File: config.mk
export PLATFORM = asap7
export DESIGN_NAME = dmem_access_ctrl
export DESIGN_NICKNAME = d
export VERILOG_FILES = /design/src/rtl/dmem_access_ctrl.sv
export SDC_FILE = /design/constraint.sdc
export NUM_CORES = 1
export LEC_CHECK = 0
export BUFFER_PORTS_ARGS = -buffer_cell BUFx2_ASAP7_75t_R
export CORE_UTILIZATION = 50
export CORNER = BC
export DETAILED_ROUTE_END_ITERATION = 7
export GPL_TIMING_DRIVEN = 0
export PLACE_DENSITY = 0.79
export SLEW_MARGIN = 20
export SYNTH_ARGS = -nofsm -noshare
export SYNTH_HDL_FRONTEND = slang
export SYNTH_SLANG_ARGS = --single-unit
export TNS_END_PERCENT = 100
File: constraint.sdc
# times in ps, capacitances in fF
create_clock -name clk -period 643 [get_ports clk]
set_input_delay 96.45 -clock clk [delete_from_list [all_inputs] [get_ports clk]]
set_output_delay 96.45 -clock clk [all_outputs]
set_load 2 [all_outputs]
File: src/rtl/dmem_access_ctrl.sv
// dmem_access_ctrl: load/store access controller between the execute stage and a handshaked data memory
module dmem_access_ctrl #(
    parameter int TIMEOUT = 16
) (
    input  logic        clk,
    input  logic        rst_n,
    input  logic        ex_valid,
    input  logic        flush,
    input  logic        Dmem_rd_en,
    input  logic        Dmem_wr_en,
    input  logic [1:0]  MemWrite,
    input  logic [2:0]  MemRead,
    input  logic [31:0] addr,
    input  logic [31:0] wdata,
    output logic        mem_req,
    output logic        mem_we,
    output logic [31:0] mem_addr,
    output logic [3:0]  mem_be,
    output logic [31:0] mem_wdata,
    input  logic        mem_ack,
    input  logic [31:0] mem_rdata,
    output logic        stall,
    output logic        rdata_valid,
    output logic [31:0] rdata,
    output logic        access_err,
    output logic        bus_err
);
    typedef enum logic [1:0] {IDLE, BUSY, DONE, ERR} state_t;

    state_t      state, state_nxt;
    logic        req, illegal, accept, timeout;
    logic        is_byte, is_half, is_word;
    logic        flush_q, bus_q, load_q;
    logic [1:0]  off_q;
    logic [2:0]  type_q;
    logic [4:0]  cnt;
    logic [3:0]  be_nxt;
    logic [31:0] wdata_nxt, cap_q, ext;
    logic [7:0]  sel_b;
    logic [15:0] sel_h;

    // Decode the incoming request: access width, legality, lane enables and replicated store data
    always_comb begin
        req       = ex_valid & ~flush & (Dmem_rd_en | Dmem_wr_en);
        is_byte   = Dmem_rd_en ? (MemRead == 3'b001 || MemRead == 3'b011) : (MemWrite == 2'b01);
        is_half   = Dmem_rd_en ? (MemRead == 3'b010 || MemRead == 3'b100) : (MemWrite == 2'b10);
        is_word   = Dmem_rd_en ? (MemRead == 3'b000) : (MemWrite == 2'b11);
        illegal   = (Dmem_rd_en & Dmem_wr_en) | ~(is_byte | is_half | is_word)
                  | (is_half & addr[0]) | (is_word & (addr[1:0] != 2'b00));
        accept    = (state == IDLE) & req & ~illegal;
        timeout   = cnt == 5'(TIMEOUT - 1);
        be_nxt    = is_byte ? 4'b0001 << addr[1:0] : is_half ? (addr[1] ? 4'b1100 : 4'b0011) : 4'b1111;
        wdata_nxt = is_byte ? {4{wdata[7:0]}} : is_half ? {2{wdata[15:0]}} : wdata;
    end

    // State register
    always_ff @(posedge clk) begin
        if (!rst_n) state <= IDLE;
        else        state <= state_nxt;
    end

    // Next-state: accept only from IDLE, ack beats timeout in BUSY, DONE/ERR last one cycle
    always_comb begin
        state_nxt = IDLE;
        case (state)
            IDLE:    state_nxt = req ? (illegal ? ERR : BUSY) : IDLE;
            BUSY:    state_nxt = mem_ack ? DONE : (timeout ? ERR : BUSY);
            default: state_nxt = IDLE;
        endcase
    end

    // Bus request registers: loaded on acceptance, held through BUSY, request dropped on ack or timeout
    always_ff @(posedge clk) begin
        if (!rst_n) begin
            mem_req   <= 1'b0;
            mem_we    <= 1'b0;
            mem_addr  <= '0;
            mem_be    <= '0;
            mem_wdata <= '0;
        end else if (accept) begin
            mem_req   <= 1'b1;
            mem_we    <= Dmem_wr_en;
            mem_addr  <= {addr[31:2], 2'b00};
            mem_be    <= be_nxt;
            mem_wdata <= wdata_nxt;
        end else if (state == BUSY && (mem_ack || timeout)) begin
            mem_req   <= 1'b0;
            mem_we    <= 1'b0;
        end
    end

    // Transaction bookkeeping: wait counter, read-word capture, flush latch and error cause
    always_ff @(posedge clk) begin
        if (!rst_n) begin
            cnt     <= '0;
            cap_q   <= '0;
            flush_q <= 1'b0;
            bus_q   <= 1'b0;
            load_q  <= 1'b0;
            type_q  <= '0;
            off_q   <= '0;
        end else begin
            bus_q   <= (state == BUSY) && !mem_ack && timeout;
            flush_q <= (state_nxt == IDLE) ? 1'b0 : flush_q | ((state == BUSY) & flush);
            if (accept) begin
                cnt    <= '0;
                load_q <= Dmem_rd_en;
                type_q <= MemRead;
                off_q  <= addr[1:0];
            end else if (state == BUSY) begin
                if (mem_ack) cap_q <= mem_rdata;
                else         cnt   <= cnt + 5'd1;
            end
        end
    end

    // Pick the addressed byte/half out of the captured word and extend it
    always_comb begin
        sel_b = cap_q[{off_q, 3'b000} +: 8];
        sel_h = off_q[1] ? cap_q[31:16] : cap_q[15:0];
        case (type_q)
            3'b001:  ext = {{24{sel_b[7]}}, sel_b};
            3'b011:  ext = {24'b0, sel_b};
            3'b010:  ext = {{16{sel_h[15]}}, sel_h};
            3'b100:  ext = {16'b0, sel_h};
            default: ext = cap_q;
        endcase
    end

    // Pipeline-facing outputs derived from state and latched transaction info
    always_comb begin
        stall       = ((state == IDLE) & req) | (state == BUSY);
        rdata_valid = (state == DONE) & load_q & ~flush_q;
        rdata       = ((state == DONE) & load_q) ? ext : 32'b0;
        access_err  = (state == ERR) & ~bus_q;
        bus_err     = (state == ERR) & bus_q;
    end
endmodule

==> summary.txt, run 1 <==
Floorplanning
  • Initial Utilization: 50.84%
  • Core area: 169.4 sq um
  • # IOs: 214
  • Die Wd: about 15 um
  • Chip height: around 15 um
  • Die ar.: between 200 and 250 sq um
  • Cell Rows: 48

Setup path
  • Critical path required time: 547 ps
  • R2r worst-path depth: 6
  • Flop2flop setup slack: about 420 ps
  • Reg2reg start: state[1]
  • Worst-path fanout max: 10
  • Slowest cell on crit path: DFFHQNx1
  • R2r endpoint: mem_we
  • Crit. End Element: primary output
  • CP max stage delay: 50 ps
  • CP Class: reg -> out
  • Worst path most repeated cell: BUFx2
  • CP Cell Sequence: INVx1 -> AND3x1 -> AO32x1 -> AND2x2 -> AO21x1 -> BUFx2 -> OA21x2 -> BUFx2
  • Startpoint types: flop
  • Critical Path AT: 308 ps

Drt
  • Routed len/inst: roughly 2.2 um
  • Detail Route Antenna Nets: 0
  • DRT Wirelength: 2.281 mm
  • Initial drt markers: 182
  • Vias: approximately 7,500
  • DR pass1 iterations: 4
  • DR vias/cell: between 7 and 8
  • DR DRC count: 0

STA
  • Min Tclk post-route: between 400 and 500 ps
  • Final setup viols: 0
  • Max Transition Viols Final: 0
  • Final hold violation count: 0
  • RSZ-0062 raised after global routing: false
  • Fmax: 2.471 GHz
  • Tcrit/Tclk final: between 60% and 70%
  • Layout Skew: approximately 3.2 ps
  • Worst slew pin tran: around 62 ps
  • TNS Setup: 0 ps
  • Max transition margin: 80.55%

GRT
  • Pin count of the biggest net entering global routing: 17
  • First-pass GRT wire length: 3.459 mm
  • Global Route Usage Sum: 11.97%
  • Vias in the first global route: around 6,900
  • Grt ovf: 0

CTS
  • Post-CTS resize count: 0
  • Clock latency at the later pin of the worst-skew pair: 61 ps
  • Sink Count: 115
  • Cts hold-fix bufs: 0
  • CTS root buffer: BUFx4
  • Clk buf depth: 2
  • CTS Buf Count: 17
  • Clk slew on worst S/H paths: 11 ps
  • CTS tree: done
  • Post CTS Setup Buffer Count: 0
  • Number of H-tree levels: 4

Placed design
  • DP Wirelength: 1.764 mm
  • Placed Cells: 1,002
  • GPL Wtd Cong: 0.5807
  • Port bufs: 210

Run status
  • Outcome: complete, no violations

Final layout
  • Most frequent cells in the layout: 256 x BUFx2, 115 x DFFHQNx1, 107 x OA211x2
  • Finished Layout Cells: approximately 1,000
  • Most common cell after layout, fill and taps aside: BUFx2
  • Final net count: 1,033
  • Fraction of layout cells with a size suffix above 1: 51.23%
  • Final core utilization: 65.39%
  • Diode count: 0
  • Fill cells: 938
  • Synthesis-to-layout area growth: 28.62%

Yosys
  • Seq/Total Area, Yosys: 38.94%
  • Fraction of registers with async set/reset: 0%
  • Syn Area/Cell: 0.1239 sq um
  • Yosys reg bits: 115
  • Synth Flop Type: DFFHQNx1
  • Ys Warns: 1
  • Yosys cell types: 30
  • Gate Count Post-Synth: 695
  • Mapped Area: roughly 86 sq um

Pwr
  • Maximum vdd drop: 2139 uV
  • Total Power: between 800 and 900 uW
  • Pwr dens: approximately 7300 nW/um^2
  • Leakage: 0.07508 uW

Worst hold path
  • Worst hold path depth: 2
  • Worst min path class: reg -> reg
  • Worst Hold End: mem_we
  • Hold_sp: mem_we

Job
  • Max Cap Viol: 0
## critical path, delay by kind of cell (launching register included)
kind                   cells  cell delay, ps
flip-flops                 1              50
AO/OA/AOI/OAI              3              75
buffers and inverters      3              62
AND/OR/NAND/NOR            2              57
## Yosys cell counts, types with 2 or more instances
cell,n,area (sq um)
AND2x2,23,2.012
AND3x1,18,1.575
AND4x1,5,0.5103
AO21x1,44,3.849
AO221x1,14,2.041
AO32x1,4,0.4666
AOI21x1,10,1.166
BUFx2,44,3.208
BUFx3,7,0.6124
BUFx4f,2,0.2333
BUFx6f,3,0.4374
DFFHQNx1,115,33.53
INVx1,93,4.068
NAND2x1,42,3.674
NOR2x1,22,1.925
OA211x2,107,12.48
OA21x2,42,4.287
OAI21x1,6,0.6998
OAI22x1,7,1.021
OR2x2,4,0.3499
OR3x1,72,6.299
XNOR2x2,3,0.4811
## area by class of cell
type	count	area [sq um]	share of cell area (%)
repair buffers	210	15.31	13.82
clock buffers	29	6.342	5.727
inverters	94	4.141	3.739
well taps	96	2.799	2.528
tie cells	2	0.08748	0.07899
plain buffers	56	4.491	4.055
flip-flops and latches	115	33.53	30.28
multi-input cells	429	43.90	39.64
clock inverters	2	0.1458	0.1316
## per-layer routing
| metal | global-route usage, % | wire [um] | share of wire [%] |
|---|---|---|---|
| M4 | 6.965 | 377 | 17 |
| M2 | 27.56 | 843 | 37 |
| M5 | 4.346 | 105 | 4.6 |
| M7 | 0 | 0 | 0 |
| M6 | 0 | 0 | 0 |
| M3 | 20.39 | 954 | 42 |
## kinds of logic after synthesis
group / count (synthesis) / synth area share, %
AO/OA/AOI/OAI: 235 / 30.46
XOR/XNOR: 5 / 0.9482
other: 1 / 0.05080
AND/OR/NAND/NOR: 189 / 19.57
flip-flops: 115 / 38.94
buffers and inverters: 150 / 10.02
## flip-flops by register name, indices dropped and copies added, names as in the netlist
register   cells
bus_q          1
cnt            5
off_q          2
load_q         1
mem_be         4
mem_wdata     32
state          2
flush_q        1
cap_q         32
mem_we         1
mem_addr      30
type_q         3
mem_req        1
## power by group
| part | leakage (uW) | total, uW | switching [uW] | internal [uW] |
|---|---|---|---|---|
| logic | 0.0500 | 115 | 59.6 | 55.4 |
| registers | 0.0189 | 293 | 6.30 | 286 |
| clock network | 0.00622 | 398 | 118 | 280 |
## worst max-delay path by stage
stage          startpoint  depth (start not counted)   endpoint
2_1_floorplan       flush                          6      stall
3_3_place_gp        flush                          8      stall
3_5_place_dp        flush                          8      stall
4_1_cts         type_q[0]                          8  rdata[26]
5_1_grt         type_q[0]                          8  rdata[22]
6_report        type_q[0]                          8  rdata[22]
## per-stage QoR
step           worst slack, ps  hold slack [ps]  area (sq um)
6_report                 238.3            45.10         110.8
5_1_grt                  223.9            46.77         110.8
4_1_cts                  238.0            45.19         110.8
3_5_place_dp             288.1            44.86         104.3
3_3_place_gp             287.4            44.68         104.3
2_1_floorplan            334.5            43.42         86.15
(Power assumes the default switching activity.)
==> run 2: changes to the inputs <==
--- a/config.mk
+++ b/config.mk
@@ -6,7 +6,7 @@
 export NUM_CORES = 1
 export LEC_CHECK = 0
 export BUFFER_PORTS_ARGS = -buffer_cell BUFx2_ASAP7_75t_R
-export CORE_UTILIZATION = 50
+export CORE_UTILIZATION = 48
 export CORNER = BC
 export DETAILED_ROUTE_END_ITERATION = 7
 export GPL_TIMING_DRIVEN = 0
==> constraint.sdc (replaced) <==
# times in ps, capacitances in fF
create_clock -name clk -period 370 [get_ports clk]
set_input_delay 55.5 -clock clk [delete_from_list [all_inputs] [get_ports clk]]
set_output_delay 55.5 -clock clk [all_outputs]
set_load 2 [all_outputs]
==> run 2 against run 1 <==
  * Clock power up 74%
  * Global-route usage down 0.45 points
  * Non-clock buffer count unchanged
  * Sequential share of layout area about the same
  * First-iteration DRC count up 16%
  * Combinational power up 74%
  * Wire length up 0.70%
  * Power up 74%
  * Sequential power up 74%
  * Die area up 3.6%
  * Cell count up 0.19%
  * Cell area about the same
==> summary.txt, run 2 (synthesis gave the netlist of run 1 again) <==
Worst hold path
  • Worst min path class: in -> reg
  • Hold_sp: mem_rdata[16]
  • Worst hold path depth: 2

Final layout
  • Post-Layout Inst Area: roughly 110 sq um
  • Most common cell after layout, fill and taps aside: BUFx2
  • Most frequent cells in the layout: 256 x BUFx2, 114 x DFFHQNx1, 107 x OA211x2
  • Synthesis-to-layout area growth: 28.72%
  • Fraction of layout cells with a size suffix above 1: 51.44%
  • Final net count: between 1,000 and 1,500
  • Fill cells: 969
  • Diode count: 0
  • Finished Layout Cells: 1,035
  • Top Registers: cap_q: 32 flops, mem_wdata: 32 flops, mem_addr: 30 flops

Setup path
  • Critical path required time: 315 ps
  • Flop2flop setup slack: 147 ps
  • CP endpoint: rdata[22]
  • R2r worst-path depth: 6
  • Worst setup path startpoint: type_q[0]
  • Crit. End Element: primary output
  • R2r endpoint: mem_we
  • CP Class: reg -> out
  • Critical Path AT: 297 ps
  • Startpoint types: flop
  • Worst-path fanout max: 10
  • Reg2reg start: state[1]

STA
  • RSZ-0062 raised after global routing: false
  • Worst slew pin tran: 61.37 ps
  • Final setup viols: 0
  • Final hold violation count: 0
  • Max transition margin: 80.82%
  • Layout Skew: ~3.6 ps
  • Min Tclk post-route: 352.9 ps
  • Max Transition Viols Final: 0
  • Worst hold margin: 14.27 ps
  • Fmax: 2.834 GHz
  • Tcrit/Tclk final: approximately 95%
  • TNS Setup: 0 ps

CTS
  • Sink Count: 115
  • Clk buf depth: 2
  • CTS root buffer: BUFx4
  • Number of H-tree levels: 4
  • CTS tree: done
  • Cts hold-fix bufs: 0
  • Clk slew on worst S/H paths: 11 ps
  • CTS Buf Count: 17
  • Clock latency at the later pin of the worst-skew pair: 61 ps

Drt
  • DRT Wirelength: 2.297 mm
  • Detail Route Antenna Nets: 0
  • Initial drt markers: 211
  • Vias: 7,555
  • DR vias/cell: 7.300
  • Routed len/inst: around 2.2 um
  • DR DRC count: 0
  • DR pass1 iterations: 4

Floorplanning
  • Initial Utilization: 48.80%
  • # IOs: 214
  • Chip height: ~15 um
  • Cell Rows: just under 50
  • Die Wd: 15.39 um
  • Core area: 176.5 sq um
  • Die ar.: 236.9 sq um

Pwr
  • Pwr dens: roughly 13,000 nW/um^2
  • Leakage: 0.07515 uW
  • Maximum vdd drop: 5010 uV

GRT
  • Global Route Usage Sum: 11.52%
  • Grt ovf: 0
  • First-pass GRT wire length: around 3.5 mm
  • Pin count of the biggest net entering global routing: 17
  • Vias in the first global route: 6,810

Job
  • Max Cap Viol: 0

Placed design
  • Placed Cells: between 1,000 and 1,500
  • GPL Wtd Cong: ~0.59
  • DP Wirelength: 1.769 mm
  • Port bufs: between 200 and 250
  • Area post-placement: 104.3 sq um

Run status
  • Outcome: complete, no violations
-- run 2: cell types whose count changed in the layout (fill, tap and decap cells not counted) --
| cell | delta |
|---|---|
| AO21x1 | -1 |
| AO21x2 | +1 |
| DFFHQNx1 | -1 |
| DFFHQNx2 | +1 |
-- run 2: how the worst min path moves through the flow --
stage                 to
2_1_floorplan     mem_we
3_3_place_gp      mem_we
3_5_place_dp      mem_we
4_1_cts        cap_q[23]
5_1_grt        cap_q[16]
6_report       cap_q[16]
-- run 2: layout make-up --
| class | instances | area (sq um) | area share [%] |
|---|---|---|---|
| plain buffers | 56 | 4.491 | 4.052 |
| tie cells | 2 | 0.08748 | 0.07893 |
| multi-input cells | 429 | 43.92 | 39.62 |
| flip-flops and latches | 115 | 33.55 | 30.27 |
| repair buffers | 210 | 15.31 | 13.81 |
| clock buffers | 29 | 6.342 | 5.722 |
| clock inverters | 2 | 0.1458 | 0.1315 |
| well taps | 98 | 2.858 | 2.578 |
| inverters | 94 | 4.141 | 3.736 |
-- run 2: power by group --
group	total [uW]	internal (uW)	switching, uW	leakage [uW]
clock	693	487	207	0.00622
sequential	509	498	11.1	0.0190
combinational	200	96.3	103	0.0500
total	1400	1080	321	0.0751
-- run 2: worst max-delay path, cell delays in order (launching register included) --
cell	delay, ps
DFFHQNx2	51
INVx1	15
AND3x1	31
AO32x1	26
AND2x2	25
AO21x2	23
BUFx2	26
OA21x2	21
BUFx2	15
-- run 2: routing by layer --
metal	share of wire (%)	GRT usage, %	wire length (um)
M6	0	0	0
M4	16	6.880	364
M7	0	0	0
M3	42	19.76	975
M5	4.9	4.405	112
M2	37	26.06	845
-- run 2: through the flow --
step                worst slack, ps  util, %  power (uW)
global placement              73.99    59.12       719.2
CTS                           5.954    62.79        1403
detailed placement            71.69    59.12       719.9
finish                        17.08    62.81        1402
global route                  7.623    62.81        1429
floorplan                     107.4        -       660.1
-- run 2: what timing repair did --
action                                  in CTS  in global routing
gates resized for setup                      0                  2
endpoints found under the setup margin       0                 10
setup buffers                                0                  0
==> run 3: changes to the inputs <==
--- a/config.mk
+++ b/config.mk
@@ -5,12 +5,12 @@
 export SDC_FILE = /design/constraint.sdc
 export NUM_CORES = 1
 export LEC_CHECK = 0
-export BUFFER_PORTS_ARGS = -buffer_cell BUFx2_ASAP7_75t_R
-export CORE_UTILIZATION = 48
+export BUFFER_PORTS_ARGS = -buffer_cell BUFx4_ASAP7_75t_R
+export CORE_UTILIZATION = 46
 export CORNER = BC
 export DETAILED_ROUTE_END_ITERATION = 7
 export GPL_TIMING_DRIVEN = 0
-export PLACE_DENSITY = 0.79
+export PLACE_DENSITY = 0.76
 export SLEW_MARGIN = 20
 export SYNTH_ARGS = -nofsm -noshare
 export SYNTH_HDL_FRONTEND = slang
==> run 3 against run 2 <==
  * Die area increased by 3.8%
  * Largest power group unchanged
  * Cell area rose by 5.9%
  * Register-to-register slack about the same
  * First-iteration DRC count shrank 3.8%
  * Sequential share of layout area shrank 1.7 points
  * Power increased by 3.9%
  * Clock power increased by 4.8%
  * Worst hold slack improved by 2.1 ps
  * Worst setup slack got worse by 3.6 ps
  * Via count decreased by 1.9%
==> summary.txt, run 3 (synthesis gave the netlist of run 1 again) <==
STA
  • Max transition margin: 81.15%
  • Max Transition Viols Final: 0
  • Final hold violation count: 0
  • Worst slew pin tran: 60.32 ps
  • Final setup viols: 0
  • RSZ-0062 raised after global routing: false
  • Min Tclk post-route: 356.5 ps
  • TNS Setup: 0 ps
  • Tcrit/Tclk final: 96.35%
  • Layout Skew: between 7 and 8 ps
  • Fmax: 2.805 GHz
  • Worst hold margin: 16.35 ps

Drt
  • Detail Route Antenna Nets: 0
  • DR DRC count: 0
  • DR pass1 iterations: 4
  • DR vias/cell: around 7
  • Initial drt markers: 203
  • DRT Wirelength: 2.338 mm
  • Routed len/inst: 2.255 um
  • Vias: 7,409

Placed design
  • GPL Wtd Cong: roughly 0.58
  • Port bufs: 210
  • DP Wirelength: 1.798 mm

Pwr
  • Maximum vdd drop: 4098 uV
  • Clock network power share: 49.8%
  • Leakage: just over 0.08 uW
  • Sequential power share: 34.9%
  • Pint: roughly 1100 uW
  • Pwr dens: 12,410 nW/um^2
  • Combinational group share of total power: 15.2%
  • Sw power: ~340 uW
  • Net Sw Frac: 23.06%
  • Total Power: 1456 uW

Final layout
  • Reg area: 33.55 sq um
  • Synthesis-to-layout area growth: 36.27%
  • Final net count: 1,033
  • Fraction of layout cells with a size suffix above 1: 51.44%
  • Most common cell after layout, fill and taps aside: BUFx4
  • Top Registers: cap_q: 32 flops, mem_wdata: 32 flops, mem_addr: 30 flops
  • Area of the multi-input gates: between 40 and 50 sq um
  • Fill cells: 980
  • Most frequent cells in the layout: 211 x BUFx4, 114 x DFFHQNx1, 107 x OA211x2
  • Diode count: 0

Setup path
  • CP Cell Sequence: INVx1 -> AND3x1 -> AO32x1 -> AND2x2 -> AO21x2 -> BUFx2 -> OA21x2 -> BUFx4
  • CP max stage delay: 51 ps
  • Crit path max-delay family: compound AO/OA/AOI/OAI gates
  • Crit. End Element: primary output
  • Worst-path fanout max: 10
  • CP Class: reg -> out
  • Critical path buffers and inverters: 3
  • Startpoint types: flop
  • Slowest cell on crit path: DFFHQNx2
  • Critical path required time: 315 ps
  • Critical Path AT: 301 ps

Floorplanning
  • Die Wd: 15.68 um
  • Initial Utilization: a little under half
  • Core area: approximately 180 sq um
  • Cell Rows: 50
  • # IOs: 214
  • Chip height: 15.68 um
  • Die ar.: 245.9 sq um

GRT
  • First-pass GRT wire length: ~3.5 mm
  • Grt ovf: 0
  • Vias in the first global route: 6,873
  • Pin count of the biggest net entering global routing: 17
  • Global Route Usage Sum: 11.40%

CTS
  • Clk buf depth: 2
  • CTS root buffer: BUFx4
  • CTS Buf Count: 17
  • Clock latency at the later pin of the worst-skew pair: 65 ps
  • Cts hold-fix bufs: 0
  • CTS tree: done
  • Number of H-tree levels: 4
  • Clk slew on worst S/H paths: 11 ps
  • Sink Count: 115

Job
  • Max Cap Viol: 0

Run status
  • Outcome: complete, no violations

Worst hold path
  • Worst min path class: in -> reg
## run 3: final cells by class
type                            instances  area share [%]
Multi-Input combinational cell        429           37.43
Sequential cell                       115           28.59
Timing Repair Buffer                  210           18.27
Clock buffer                           26           5.430
Buffer                                 56           3.827
Inverter                               94           3.529
Tap cell                              100           2.485
Clock inverter                          5          0.3728
Tie cell                                2         0.07455
## run 3: what timing repair did
action / in CTS / in global routing
setup buffers: 0 / 0
resized for setup: 0 / 2
setup endpoints to repair: 0 / 10
## run 3: path summary, 6_finish.rpt
kind,start,to,slack (ps),depth (start not counted)
worst min-delay path,mem_rdata[17],cap_q[17],16,2
worst max-delay path,type_q[0],rdata[21],14,8
worst max register to register,state[1],mem_we,147,6
worst min register to register,mem_we,mem_we,46,2
## run 3: worst reg2reg max path: stages (launching register included)
cell	delay [ps]
DFFHQNx1	51
AND4x1	34
OAI21x1	25
BUFx2	31
BUFx2	29
OR4x1	33
OAI21x1	7
## run 3: power by group through the flow
stage / clock network (uW) / logic [uW] / registers, uW
after global placement: 0 / 220 / 523
after global routing: 747 / 230 / 509
final: 726 / 222 / 509
after floorplan: 0 / 139 / 521
after CTS: 726 / 221 / 509
after detailed placement: 0 / 220 / 523
## run 3: metrics by stage
| stage | area [sq um] | util [%] | instances | worst slack [ps] |
|---|---|---|---|---|
| 2_1_floorplan | 86.15 | - | 696 | 107.4 |
| 3_3_place_gp | 110.5 | 60.15 | 1006 | 69.45 |
| 3_5_place_dp | 110.5 | 60.15 | 1006 | 69.08 |
| 4_1_cts | 117.3 | 63.86 | 1037 | 3.325 |
| 5_1_grt | 117.3 | 63.87 | 1037 | 0.9792 |
| 6_report | 117.3 | 63.87 | 1037 | 13.52 |
## run 3: metal layers
layer	wire [um]	track usage, %	vias to the layer above
M6	0	0	0
M4	368	7.343	118
M3	989	19.65	546
M5	102	3.750	0
M1	-	-	2893
M7	0	0	-
M2	877	25.70	3852
